$ cat src/rtl/regfile_pkg.sv
// Shared register-file types and constants (register file, decode, write-back).
package regfile_pkg;

    localparam int unsigned REG_ADDR_W = 5;
    localparam int unsigned REG_DATA_W = 64;
    localparam int unsigned NUM_REGS   = 32;

    typedef logic [REG_ADDR_W-1:0] reg_addr_t;
    typedef logic [REG_DATA_W-1:0] reg_data_t;

    localparam reg_addr_t XZR_ADDR = 5'd31;

endpackage

$ cat src/rtl/rr_arbiter2.sv
// Two-input round-robin arbiter; a tie goes to the requester that did not win last.
module rr_arbiter2 (
    input  logic       clk,
    input  logic       reset_n,
    input  logic [1:0] req,
    output logic [1:0] gnt
);

    // last_q = 1 means requester 1 won the most recent grant
    logic last_q;
    logic last_d;

    // Grant: a lone requester wins, a tie goes against the last winner
    always_comb begin
        gnt = 2'b00;
        case (req)
            2'b01:   gnt = 2'b01;
            2'b10:   gnt = 2'b10;
            2'b11:   gnt = last_q ? 2'b01 : 2'b10;
            default: gnt = 2'b00;
        endcase
    end

    // Remember the winner only when something was granted
    always_comb begin
        last_d = last_q;
        if (gnt != 2'b00) begin
            last_d = gnt[1];
        end
    end

    // Reset pretends requester 1 won last so requester 0 takes the first tie
    always_ff @(posedge clk or negedge reset_n) begin
        if (!reset_n) begin
            last_q <= 1'b1;
        end else begin
            last_q <= last_d;
        end
    end

endmodule

$ cat src/rtl/regfile_wb_arbiter.sv
// Write-back arbiter onto the register-file write port plus pending-write scoreboard.
module regfile_wb_arbiter
    import regfile_pkg::*;
#(
    parameter int unsigned DATA_W  = REG_DATA_W,
    parameter int unsigned ADDR_W  = REG_ADDR_W,
    parameter int unsigned ZR_ADDR = 32'(XZR_ADDR)
) (
    input  logic                     clk,
    input  logic                     reset_n,
    input  logic                     req0_valid,
    input  logic [ADDR_W-1:0]        req0_addr,
    input  logic [DATA_W-1:0]        req0_data,
    output logic                     req0_ready,
    input  logic                     req1_valid,
    input  logic [ADDR_W-1:0]        req1_addr,
    input  logic [DATA_W-1:0]        req1_data,
    output logic                     req1_ready,
    input  logic                     rsv_valid,
    input  logic [ADDR_W-1:0]        rsv_addr,
    output logic                     we3,
    output logic [ADDR_W-1:0]        wa3,
    output logic [DATA_W-1:0]        wd3,
    output logic [(1 << ADDR_W)-1:0] pending
);

    localparam int unsigned NREG = 1 << ADDR_W;

    logic [1:0]        gnt;
    logic              xfer;
    logic              wr_en;
    logic [ADDR_W-1:0] sel_addr;
    logic [DATA_W-1:0] sel_data;

    logic              we3_q, we3_d;
    logic [ADDR_W-1:0] wa3_q, wa3_d;
    logic [DATA_W-1:0] wd3_q, wd3_d;
    logic [NREG-1:0]   pending_q, pending_d;

    rr_arbiter2 u_arb (
        .clk     (clk),
        .reset_n (reset_n),
        .req     ({req1_valid, req0_valid}),
        .gnt     (gnt)
    );

    assign req0_ready = gnt[0];
    assign req1_ready = gnt[1];

    // Winning request mux and zero-register filter
    always_comb begin
        xfer     = gnt[0] | gnt[1];
        sel_addr = gnt[1] ? req1_addr : req0_addr;
        sel_data = gnt[1] ? req1_data : req0_data;
        wr_en    = xfer && (sel_addr != ADDR_W'(ZR_ADDR));
    end

    // Next write-port values; address/data hold when nothing is written
    always_comb begin
        we3_d = wr_en;
        wa3_d = wa3_q;
        wd3_d = wd3_q;
        if (wr_en) begin
            wa3_d = sel_addr;
            wd3_d = sel_data;
        end
    end

    // Scoreboard: clear on issued write, then set on reservation so a newer reservation wins
    always_comb begin
        pending_d = pending_q;
        if (wr_en) begin
            pending_d[sel_addr] = 1'b0;
        end
        if (rsv_valid) begin
            pending_d[rsv_addr] = 1'b1;
        end
        pending_d[ZR_ADDR] = 1'b0;
    end

    // Output register stage and scoreboard state
    always_ff @(posedge clk or negedge reset_n) begin
        if (!reset_n) begin
            we3_q     <= 1'b0;
            wa3_q     <= '0;
            wd3_q     <= '0;
            pending_q <= '0;
        end else begin
            we3_q     <= we3_d;
            wa3_q     <= wa3_d;
            wd3_q     <= wd3_d;
            pending_q <= pending_d;
        end
    end

    assign we3     = we3_q;
    assign wa3     = wa3_q;
    assign wd3     = wd3_q;
    assign pending = pending_q;

endmodule

$ cat config.mk
export PLATFORM = asap7
export DESIGN_NAME = regfile_wb_arbiter
export DESIGN_NICKNAME = d
export VERILOG_FILES = /design/src/rtl/regfile_pkg.sv /design/src/rtl/rr_arbiter2.sv /design/src/rtl/regfile_wb_arbiter.sv
export SDC_FILE = /design/constraint.sdc
export NUM_CORES = 1
export LEC_CHECK = 0
export BUFFER_PORTS_ARGS = -buffer_cell BUFx2_ASAP7_75t_R
export CORE_MARGIN = 1.2
export CORE_UTILIZATION = 28
export CORNER = WC
export CTS_CLUSTER_DIAMETER = 5
export CTS_CLUSTER_SIZE = 16
export DETAILED_ROUTE_END_ITERATION = 10
export PLACE_DENSITY = 0.5
export SYNTH_ARGS = -nofsm -noshare
export SYNTH_HDL_FRONTEND = slang
export SYNTH_HIERARCHICAL = 1
export SYNTH_MINIMUM_KEEP_SIZE = 0
export SYNTH_SLANG_ARGS = --single-unit
export TNS_END_PERCENT = 10
$ cat constraint.sdc
# times in ps, capacitances in fF
create_clock -name clk -period 800 [get_ports clk]
set_input_delay 160 -clock clk [delete_from_list [all_inputs] [get_ports clk]]
set_output_delay 160 -clock clk [all_outputs]
set_load 1 [all_outputs]
==> metrics.cfg, run 1 <==
[status]
status=complete, no violations

[drt]
route.detailed.drc=0
wl_per_cell_um=2.297
first_iter_violations=156
vias=7273
drt-total-wl_mm=2.545
drt-vias-per-instance=6.564
ant_nets=0
drt_pass1_iterations=3

[worst_setup_path]
worstPathRequired_ps=640
r2r_start=u_arb/last_q
startpoint_type=flip-flop
path_class=flip-flop to output port
worstPathMaxFanout=46
reg2reg_slack_ps=191
worst_setup_path_end_kind=output port
critPathArrivalTime_ps=477
regToRegEndpoint=wd3[11]
ff2ff_path_depth=8

[die]
core_area_sq_um=321.4
row_count=66
dieWidth_um=20.51
die_y_um=20.51
num_io_pins=252
start_util_pct=28.58
die-area_sq_um=420.8

[placed_design]
dp_slack_ps=141.5
gp_congestion=0.5464
hpwl_mm=1.882
post_dp_cell_area_sq_um=114.7
io_buffers=250

[synth]
avgSynthCellArea_sq_um=0.1398
yosysMostFrequentCell=INVx1
synth_top_cell_by_area=DFFASRHQNx1
synth-seq-area-share_pct=42.09
netlist_area_sq_um=91.87
synth_commonest_cells=INVx1, DFFASRHQNx1, AND2x2, AO21x1, AOI21x1
synth_top_area_share_pct=42.09
syn-instance-count=657
synth_warnings=33
async_reset_ff_share_pct=100.0
synth_top_flop_cell=DFFASRHQNx1
synth.ff_latch_count=102
synth.area.top_cells=DFFASRHQNx1, AOI211x1, AOI21x1
synth.distinct_cells=23

[sta]
setup_viol=0
tightest_slew_ps=295.7
slew_viol_final=0
finalHoldWorstSlack_ps=81.91
fin_ws_ps=163.3
fmax_mhz=1570
rsz0062_at_grt=no
hold_viol_final=0
period_share_pct=79.59
relSlewSlack_pct=7.582
skew_ps=6.625
period_needed_ps=636.8
fin_tns_setup_ps=0

[global_routing]
grt_use_total_pct=7.190
grt_pass1_wl_mm=3.775
globalRoute.totalOverflow=0
grt_pass1_vias=6831
grt_max_degree=71

[pwr]
vdd.ir_drop.worst_mv=0.6645
leakage_nw=1010
p_per_area_nw_per_um2=3180
p_seq_share_pct=45.3
p_switching_w=0.0001355
pwr-share-comb_pct=38.2
p_clk_share_pct=16.5
p_sw_share_pct=36.45
p_int_w=0.0002352

[clock_network]
hold_buffers=0
clk_path_buf_depth=2
clkLatencyLatePin_ps=97
cts-root-buf=BUFx4
cts_buffers=9
cts_resized=0
htree_num_levels=3
clkSinkCount=102
cts_setup_buffers=0
cts_tree=done
clk_pin_slew_ps=49

[finish]
drive_gt1_share_pct=37.60
antennaDiodeCount=0
stdcell_area_sq_um=116.9
multi_input_area_sq_um=43.11
final_nets=1120
seq_area_sq_um=38.67
num-fill-cells=1732
syn_to_final_growth_pct=27.25
post-route-util_pct=36.37

[hold_path]
hold_start=pending[18]
hold_depth=1
holdPathEnd=pending[18]
hold_class=flip-flop to flip-flop

[job]
cap_violations=0

-- logic make-up after synthesis --
kind of cell    share of synthesized area (%)
compound gates                          36.04
buf+inv                                 10.89
simple gates                            10.84
other cells                            0.1428
flops                                   42.09
-- metrics by stage --
| step | power (W) | std cells |
|---|---|---|
| finish | 0.0003717 | 1108 |
| global route | 0.0003896 | 1108 |
| CTS | 0.0003756 | 1106 |
| detailed placement | 0.0003150 | 1091 |
| global placement | 0.0003148 | 1091 |
| floorplan | 0.0002583 | 757 |
-- cell usage in the layout, fill, tap and decap left out --
cell and count:
BUFx6f 1, NOR2x1 4, TIEHIx1 102, INVx4 2, OR3x1 11, BUFx3 2, BUFx2 253, AO32x2 2
DFFASRHQNx1 102, INVx6 2, AO21x2 1, BUFx5 4, NAND2x2 1, AO32x1 7, BUFx4 10, INVx2 2
AOI21x1 70, OAI22x1 29, AND2x2 74, BUFx24 1, AND4x1 1, OAI21x1 2, OA21x2 3, AND3x1 22
OA211x2 7, AO21x1 71, TIELOx1 1, AOI22x1 2, INVx3 1, BUFx16f 1, AOI211x1 67, INVx1 118
-- power groups by stage --
stage / clock (W) / combinational [W] / sequential, W
2_1_floorplan: 0 / 0.0000896 / 0.000169
3_3_place_gp: 0 / 0.000143 / 0.000172
3_5_place_dp: 0 / 0.000143 / 0.000172
4_1_cts: 0.0000632 / 0.000143 / 0.000169
5_1_grt: 0.0000663 / 0.000152 / 0.000171
6_report: 0.0000613 / 0.000142 / 0.000169
-- worst max-delay path, stage by stage (launching register included) --
cell and delay, ps:
DFFASRHQNx1 97, INVx2 24, NAND2x2 21, AND2x2 46, BUFx2 114, BUFx2 68
-- how the worst max path moves through the flow --
stage,from,to,slack [ps],cells past startpoint
5_1_grt,u_arb/last_q,req1_ready,129,5
4_1_cts,u_arb/last_q,req1_ready,151,5
2_1_floorplan,req0_valid,wa3[0],287,10
3_3_place_gp,req0_valid,pending[1],140,8
6_report,u_arb/last_q,req1_ready,163,5
3_5_place_dp,req0_valid,pending[1],141,8
-- final cells by class --
class | instances | share of cell area [%]
Multi-Input combinational cell | 374 | 36.88
Sequential cell | 102 | 33.08
Timing Repair Buffer | 261 | 17.06
Inverter | 121 | 4.577
Tie cell | 103 | 3.854
Tap cell | 132 | 3.293
Clock buffer | 11 | 0.9105
Clock inverter | 4 | 0.3492
-- registers in the layout, summed over array words and instances (netlist names) --
signal	count
wa3	5
u_arb/last_q	1
pending	31
we3	1
wd3	64
-- per-layer routing --
metal / wire length (um) / GRT usage [%] / vias up
M4: 274 / 3.020 / 148
M6: 0 / 0 / 0
M7: 0 / 0 / -
M5: 151 / 2.648 / 0
M1: - / - / 2738
M2: 986 / 16.32 / 3961
M3: 1133 / 13.40 / 426
Power figures use the tool's default switching activity.
==> run 2: changes to the inputs <==
--- a/config.mk
+++ b/config.mk
@@ -5,6 +5,7 @@
 export SDC_FILE = /design/constraint.sdc
 export NUM_CORES = 1
 export LEC_CHECK = 0
+export ABC_AREA = 1
 export BUFFER_PORTS_ARGS = -buffer_cell BUFx2_ASAP7_75t_R
 export CORE_MARGIN = 1.2
 export CORE_UTILIZATION = 28
==> constraint.sdc (replaced) <==
# times in ps, capacitances in fF
create_clock -name clk -period 590 [get_ports clk]
set_input_delay 118 -clock clk [delete_from_list [all_inputs] [get_ports clk]]
set_output_delay 118 -clock clk [all_outputs]
set_load 1 [all_outputs]
==> metrics.cfg, run 2 <==
[status]
status=complete, no violations

[drt]
drt_pass1_iterations=3  ; unchanged
route.detailed.drc=0  ; unchanged
first_iter_violations=120  ; -23%
wl_per_cell_um=1.993  ; -13%
vias=7072  ; -2.8%
drt-total-wl_mm=2.428  ; -4.6%
ant_nets=0  ; unchanged
drt-vias-per-instance=5.806  ; -12%

[global_routing]
grt_use_total_pct=7.075  ; -0.12 points
grt_max_degree=42  ; -41%
globalRoute.totalOverflow=0  ; unchanged
grt_pass1_vias=6705  ; -1.8%
grt_pass1_wl_mm=3.679  ; -2.5%

[synth]
synth_top_area_share_pct=42.69  ; +0.60 points
yosysMostFrequentCell=NAND2x1
synth_top_flop_cell=DFFASRHQNx1
netlist_area_sq_um=90.57  ; -1.4%
synth_warnings=33  ; unchanged
avgSynthCellArea_sq_um=0.1227  ; -12%
synth_commonest_cells=NAND2x1, INVx1, DFFASRHQNx1, AND2x2, AO21x1
synth-seq-area-share_pct=42.69  ; +0.60 points
async_reset_ff_share_pct=100.0  ; unchanged
synth.area.top_cells=DFFASRHQNx1, NAND2x1, AND2x2
synth.distinct_cells=22  ; -4.3%
synth.ff_latch_count=102  ; unchanged
syn-instance-count=738  ; +12%
synth_top_cell_by_area=DFFASRHQNx1

[worst_setup_path]
worstPathMaxFanout=41  ; -11%
startpoint_type=flip-flop
path_class=flip-flop to flip-flop
worst_setup_path_end_kind=flip-flop
worstPathRequired_ps=663  ; +23 ps
critPathArrivalTime_ps=626  ; +149 ps

[clock_network]
cts_resized=0  ; unchanged
hold_buffers=0  ; unchanged
htree_num_levels=3  ; unchanged
cts_tree=done
cts_buffers=9  ; unchanged
clk_pin_slew_ps=47  ; -2 ps
cts_setup_buffers=0  ; unchanged
clkLatencyLatePin_ps=98  ; about the same
cts-root-buf=BUFx4
clk_path_buf_depth=2  ; unchanged
clkSinkCount=102  ; unchanged

[pwr]
vdd.ir_drop.worst_mv=1.470  ; +120%
leakage_nw=1012  ; +0.24%
p_per_area_nw_per_um2=4672  ; +47%

[placed_design]
hpwl_mm=1.889  ; +0.37%
gp_congestion=0.5306  ; -2.9%
dp_slack_ps=11.63  ; -129.8 ps
io_buffers=250  ; unchanged

[hold_path]
hold_class=input pin to flip-flop

[sta]
tightest_slew_ps=192.4  ; -103.3 ps
period_share_pct=93.82
fin_ws_ps=36.44  ; -126.8 ps
skew_ps=6.418  ; -0.2075 ps
setup_viol=0  ; unchanged
relSlewSlack_pct=39.88  ; +32 points
fmax_mhz=1807
slew_viol_final=0  ; unchanged
rsz0062_at_grt=no
fin_tns_setup_ps=0  ; unchanged
period_needed_ps=553.6
hold_viol_final=0  ; unchanged

[die]
die_y_um=20.39  ; -0.62%
die-area_sq_um=415.5  ; -1.2%
row_count=66  ; unchanged
start_util_pct=28.35  ; -0.23 points
core_area_sq_um=319.5  ; -0.60%
dieWidth_um=20.39  ; -0.62%
num_io_pins=252  ; unchanged

[finish]
largest_reg_flops=64  ; unchanged
final_nets=1229  ; +9.7%
final_common_cell=NAND2x1
post-route-util_pct=36.91  ; +0.54 points
final_cell_mix=NAND2x1, BUFx2, INVx1
syn_to_final_growth_pct=30.20
drive_gt1_share_pct=32.69  ; -4.9 points
antennaDiodeCount=0  ; unchanged
num-fill-cells=1706  ; -1.5%

[job]
cap_violations=0  ; unchanged

==> run 2: changes by cell type in the layout (fill, tap and decap cells not counted), sizes merged, moves of 9 or more <==
| cell | before | now |
|---|---|---|
| AOI21 | 70 | 4 |
| AO32 | 9 | 0 |
| OAI21 | 2 | 41 |
| NAND2 | 1 | 264 |
| OAI22 | 29 | 0 |
| AOI211 | 67 | 0 |
| AND3 | 22 | 12 |
==> run 2: worst paths after layout <==
kind | start | end | slack, ps | depth (start not counted)
worst max register to register | u_arb/last_q | wd3[24] | 36 | 10
worst min register to register | pending[0] | pending[0] | 82 | 1
worst min-delay path | req0_valid | u_arb/last_q | 33 | 2
max in group asynchronous | reset_n | wa3[2] | 398 | 2
worst max-delay path | u_arb/last_q | wd3[24] | 36 | 10
min in group asynchronous | reset_n | wd3[26] | 34 | 1
==> run 2: cell type report <==
class | count | area, sq um | share of cell area (%)
tie cells | 103 | 4.505 | 3.820
repair buffers | 269 | 20.14 | 17.07
multi-input cells | 475 | 43.13 | 36.57
clock buffers | 11 | 1.327 | 1.125
inverters | 121 | 5.322 | 4.513
clock inverters | 5 | 0.9914 | 0.8408
flip-flops and latches | 102 | 38.67 | 32.79
well taps | 132 | 3.849 | 3.264
==> run 2: per-stage QoR <==
stage	area, sq um	cells	power, W	hold WS, ps
floorplan	94.95	838	0.0003746	75.16
global placement	115.6	1202	0.0004610	83.57
detailed placement	115.6	1202	0.0004606	83.13
CTS	117.9	1218	0.0005593	26.51
global route	117.9	1218	0.0005794	22.68
finish	117.9	1218	0.0005509	32.69
==> run 2: worst max-delay path, cell delays in order (launching register included) <==
cell	delay, ps
DFFASRHQNx1	118
NAND2x2	40
OAI21x1	29
BUFx6f	44
OAI21x1	42
AND2x2	52
INVx1	19
OAI21x1	27
BUFx6f	66
NAND2x1	32
NAND2x1	27
==> run 2: logic make-up after synthesis <==
family	share of synthesized area [%]
AO/OA/AOI/OAI	11.98
buffers and inverters	9.546
flip-flops	42.69
other	0.1449
AND/OR/NAND/NOR	35.64
==> run 2: power breakdown <==
group	internal [W]	switching, W	total, W
clock	0.0000381	0.0000603	0.0000984
combinational	0.000104	0.000136	0.000241
sequential	0.000197	0.0000147	0.000212
total	0.000339	0.000211	0.000551
==> run 2: layer usage <==
layer	vias up	track usage, %	wire length, um
M1	2770	-	-
M2	3752	16.78	986
M3	419	12.57	1020
M4	131	3.190	282
M5	0	2.441	139
M6	0	0	0
M7	-	0	0
==> run 3: changes to the inputs <==
--- a/config.mk
+++ b/config.mk
@@ -14,6 +14,8 @@
 export CTS_CLUSTER_SIZE = 16
 export DETAILED_ROUTE_END_ITERATION = 10
 export PLACE_DENSITY = 0.5
+export REMOVE_ABC_BUFFERS = 1
+export SKIP_LAST_GASP = 1
 export SYNTH_ARGS = -nofsm -noshare
 export SYNTH_HDL_FRONTEND = slang
 export SYNTH_HIERARCHICAL = 1
==> metrics.cfg, run 3 (same netlist as run 2, synthesis figures left out) <==
[sta]
slew_viol_final=0  ; unchanged
skew_ps=6.979  ; +0.5615 ps
setup_viol=0  ; unchanged
tightest_slew_ps=236.7  ; +44.34 ps
relSlewSlack_pct=26.02  ; -14 points
fin_ws_ps=24.37  ; -12.08 ps
period_needed_ps=565.6  ; +12.08 ps
hold_viol_final=0  ; unchanged
period_share_pct=95.87  ; +2.0 points
fmax_mhz=1768  ; -2.1%

[clock_network]
clk_path_buf_depth=2  ; unchanged
cts-root-buf=BUFx4
clk_pin_slew_ps=50  ; +3 ps
cts_buffers=9  ; unchanged
htree_num_levels=3  ; unchanged
cts_tree=done
clkSinkCount=102  ; unchanged
clkLatencyLatePin_ps=100  ; +2 ps

[die]
die-area_sq_um=415.5  ; unchanged
die_y_um=20.39  ; unchanged
start_util_pct=28.35  ; unchanged
dieWidth_um=20.39  ; unchanged
row_count=66  ; unchanged
num_io_pins=252  ; unchanged
core_area_sq_um=319.5  ; unchanged

[global_routing]
grt_use_total_pct=7.095  ; +0.020 points
grt_pass1_wl_mm=3.659  ; -0.54%
globalRoute.totalOverflow=0  ; unchanged
grt_max_degree=55  ; +31%
grt_pass1_vias=6551  ; -2.3%

[pwr]
pwr-share-comb_pct=44.6  ; +0.9 points
p_per_area_nw_per_um2=4597  ; -1.6%
p_int_w=0.0003327  ; -1.8%
p_sw_share_pct=39.15  ; +0.81 points
p_switching_w=0.0002147  ; +1.7%
p_seq_share_pct=38.6  ; +0.2 points
leakage_nw=1032  ; +1.9%
vdd.ir_drop.worst_mv=1.042  ; -29%
p_clk_share_pct=16.8  ; -1.1 points

[placed_design]
io_buffers=250  ; unchanged
dp_slack_ps=19.42  ; +7.789 ps
hpwl_mm=1.909  ; +1.0%
dp.cells=1210  ; +0.67%
gp_congestion=0.5490  ; +3.5%
post_dp_cell_area_sq_um=116.5  ; +0.79%

[worst_setup_path]
startpoint_type=flip-flop
worstPathRequired_ps=472  ; -191 ps
critPathArrivalTime_ps=448  ; -179 ps
worstPathMaxFanout=54  ; +32%
worst_setup_path_end_kind=output port
path_class=flip-flop to output port

[finish]
final_nets=1238  ; +0.73%
final_common_cell=NAND2x1
final_cell_mix=NAND2x1, BUFx2, INVx1
drive_gt1_share_pct=33.24  ; +0.55 points
syn_to_final_growth_pct=31.71
post-route-util_pct=37.34  ; +0.43 points
stdcell_area_sq_um=119.3  ; +1.2%
largest_reg_flops=64  ; unchanged
stdcell_count=1227  ; +0.74%
antennaDiodeCount=0  ; unchanged

[drt]
first_iter_violations=112  ; -6.7%
route.detailed.drc=0  ; unchanged
ant_nets=0  ; unchanged
drt-vias-per-instance=5.785  ; -0.37%
vias=7098  ; +0.37%
drt_pass1_iterations=2  ; -1
drt-total-wl_mm=2.472  ; +1.8%
wl_per_cell_um=2.015  ; +1.1%

[hold_path]
hold_class=input pin to flip-flop

[status]
status=complete, no violations

[job]
cap_violations=0  ; unchanged

-- run 3: cell types whose count changed in the layout (fill, tap and decap cells not counted), moves of 2 or more --
cell and change:
BUFx6f +6, INVx6 -2, BUFx5 -2, BUFx2 +3, INVx5 +2
-- run 3: routing by layer --
metal  track usage (%)  routed length, um  vias to the layer above
M1                   -                  -                     2788
M2               16.90                976                     3767
M3               12.62               1042                      409
M4               3.106                295                      132
M5               2.441                158                        2
M6                   0                  0                        0
M7                   0                  0                        -
-- run 3: metrics by stage --
step	hold WS, ps	power, W	TNS [ps]
2_1_floorplan	75.16	0.0003772	-55530
3_3_place_gp	83.13	0.0004641	0
3_5_place_dp	82.67	0.0004641	0
4_1_cts	24.56	0.0005564	0
5_1_grt	20.94	0.0005774	-0.7314
6_report	29.47	0.0005485	0
-- run 3: layout make-up --
cell class                      count  area [sq um]
Tap cell                          132         3.849
Multi-Input combinational cell    475         43.13
Inverter                          121         5.322
Sequential cell                   102         38.67
Clock buffer                        9        0.9185
Timing Repair Buffer              278         21.29
Fill cell                        1715         200.2
Tie cell                          103         4.505
Clock inverter                      7         1.618
-- run 3: power by group through the flow --
stage               registers, W  clock network [W]  logic, W
finish                  0.000212          0.0000920  0.000245
global route            0.000214           0.000100  0.000263
CTS                     0.000212          0.0000953  0.000249
detailed placement      0.000216                  0  0.000248
global placement        0.000216                  0  0.000248
floorplan               0.000215                  0  0.000162
-- run 3: worst paths after layout --
path,start,to,slack [ps],depth (start not counted)
setup / recovery,u_arb/last_q,req1_ready,24,5
hold / removal,req0_valid,u_arb/last_q,29,2
setup reg to reg,u_arb/last_q,wd3[30],54,11
hold reg to reg,pending[16],pending[16],81,1
max in group asynchronous,reset_n,wd3[24],367,2
min in group asynchronous,reset_n,wd3[57],40,1
-- run 3: worst max-delay path: stages, from the launching register on --
cell	delay, ps
DFFASRHQNx1	116
NAND2x2	36
OAI21x1	24
BUFx6f	42
BUFx10	52
BUFx6f	46
-- run 3: repair_timing --
| action | CTS | global route |
|---|---|---|
| setup buffers | 0 | 1 |
| hold buffers | 0 | 0 |
| gates resized for setup | 0 | 5 |
| endpoints found under the setup margin | 0 | 1 |
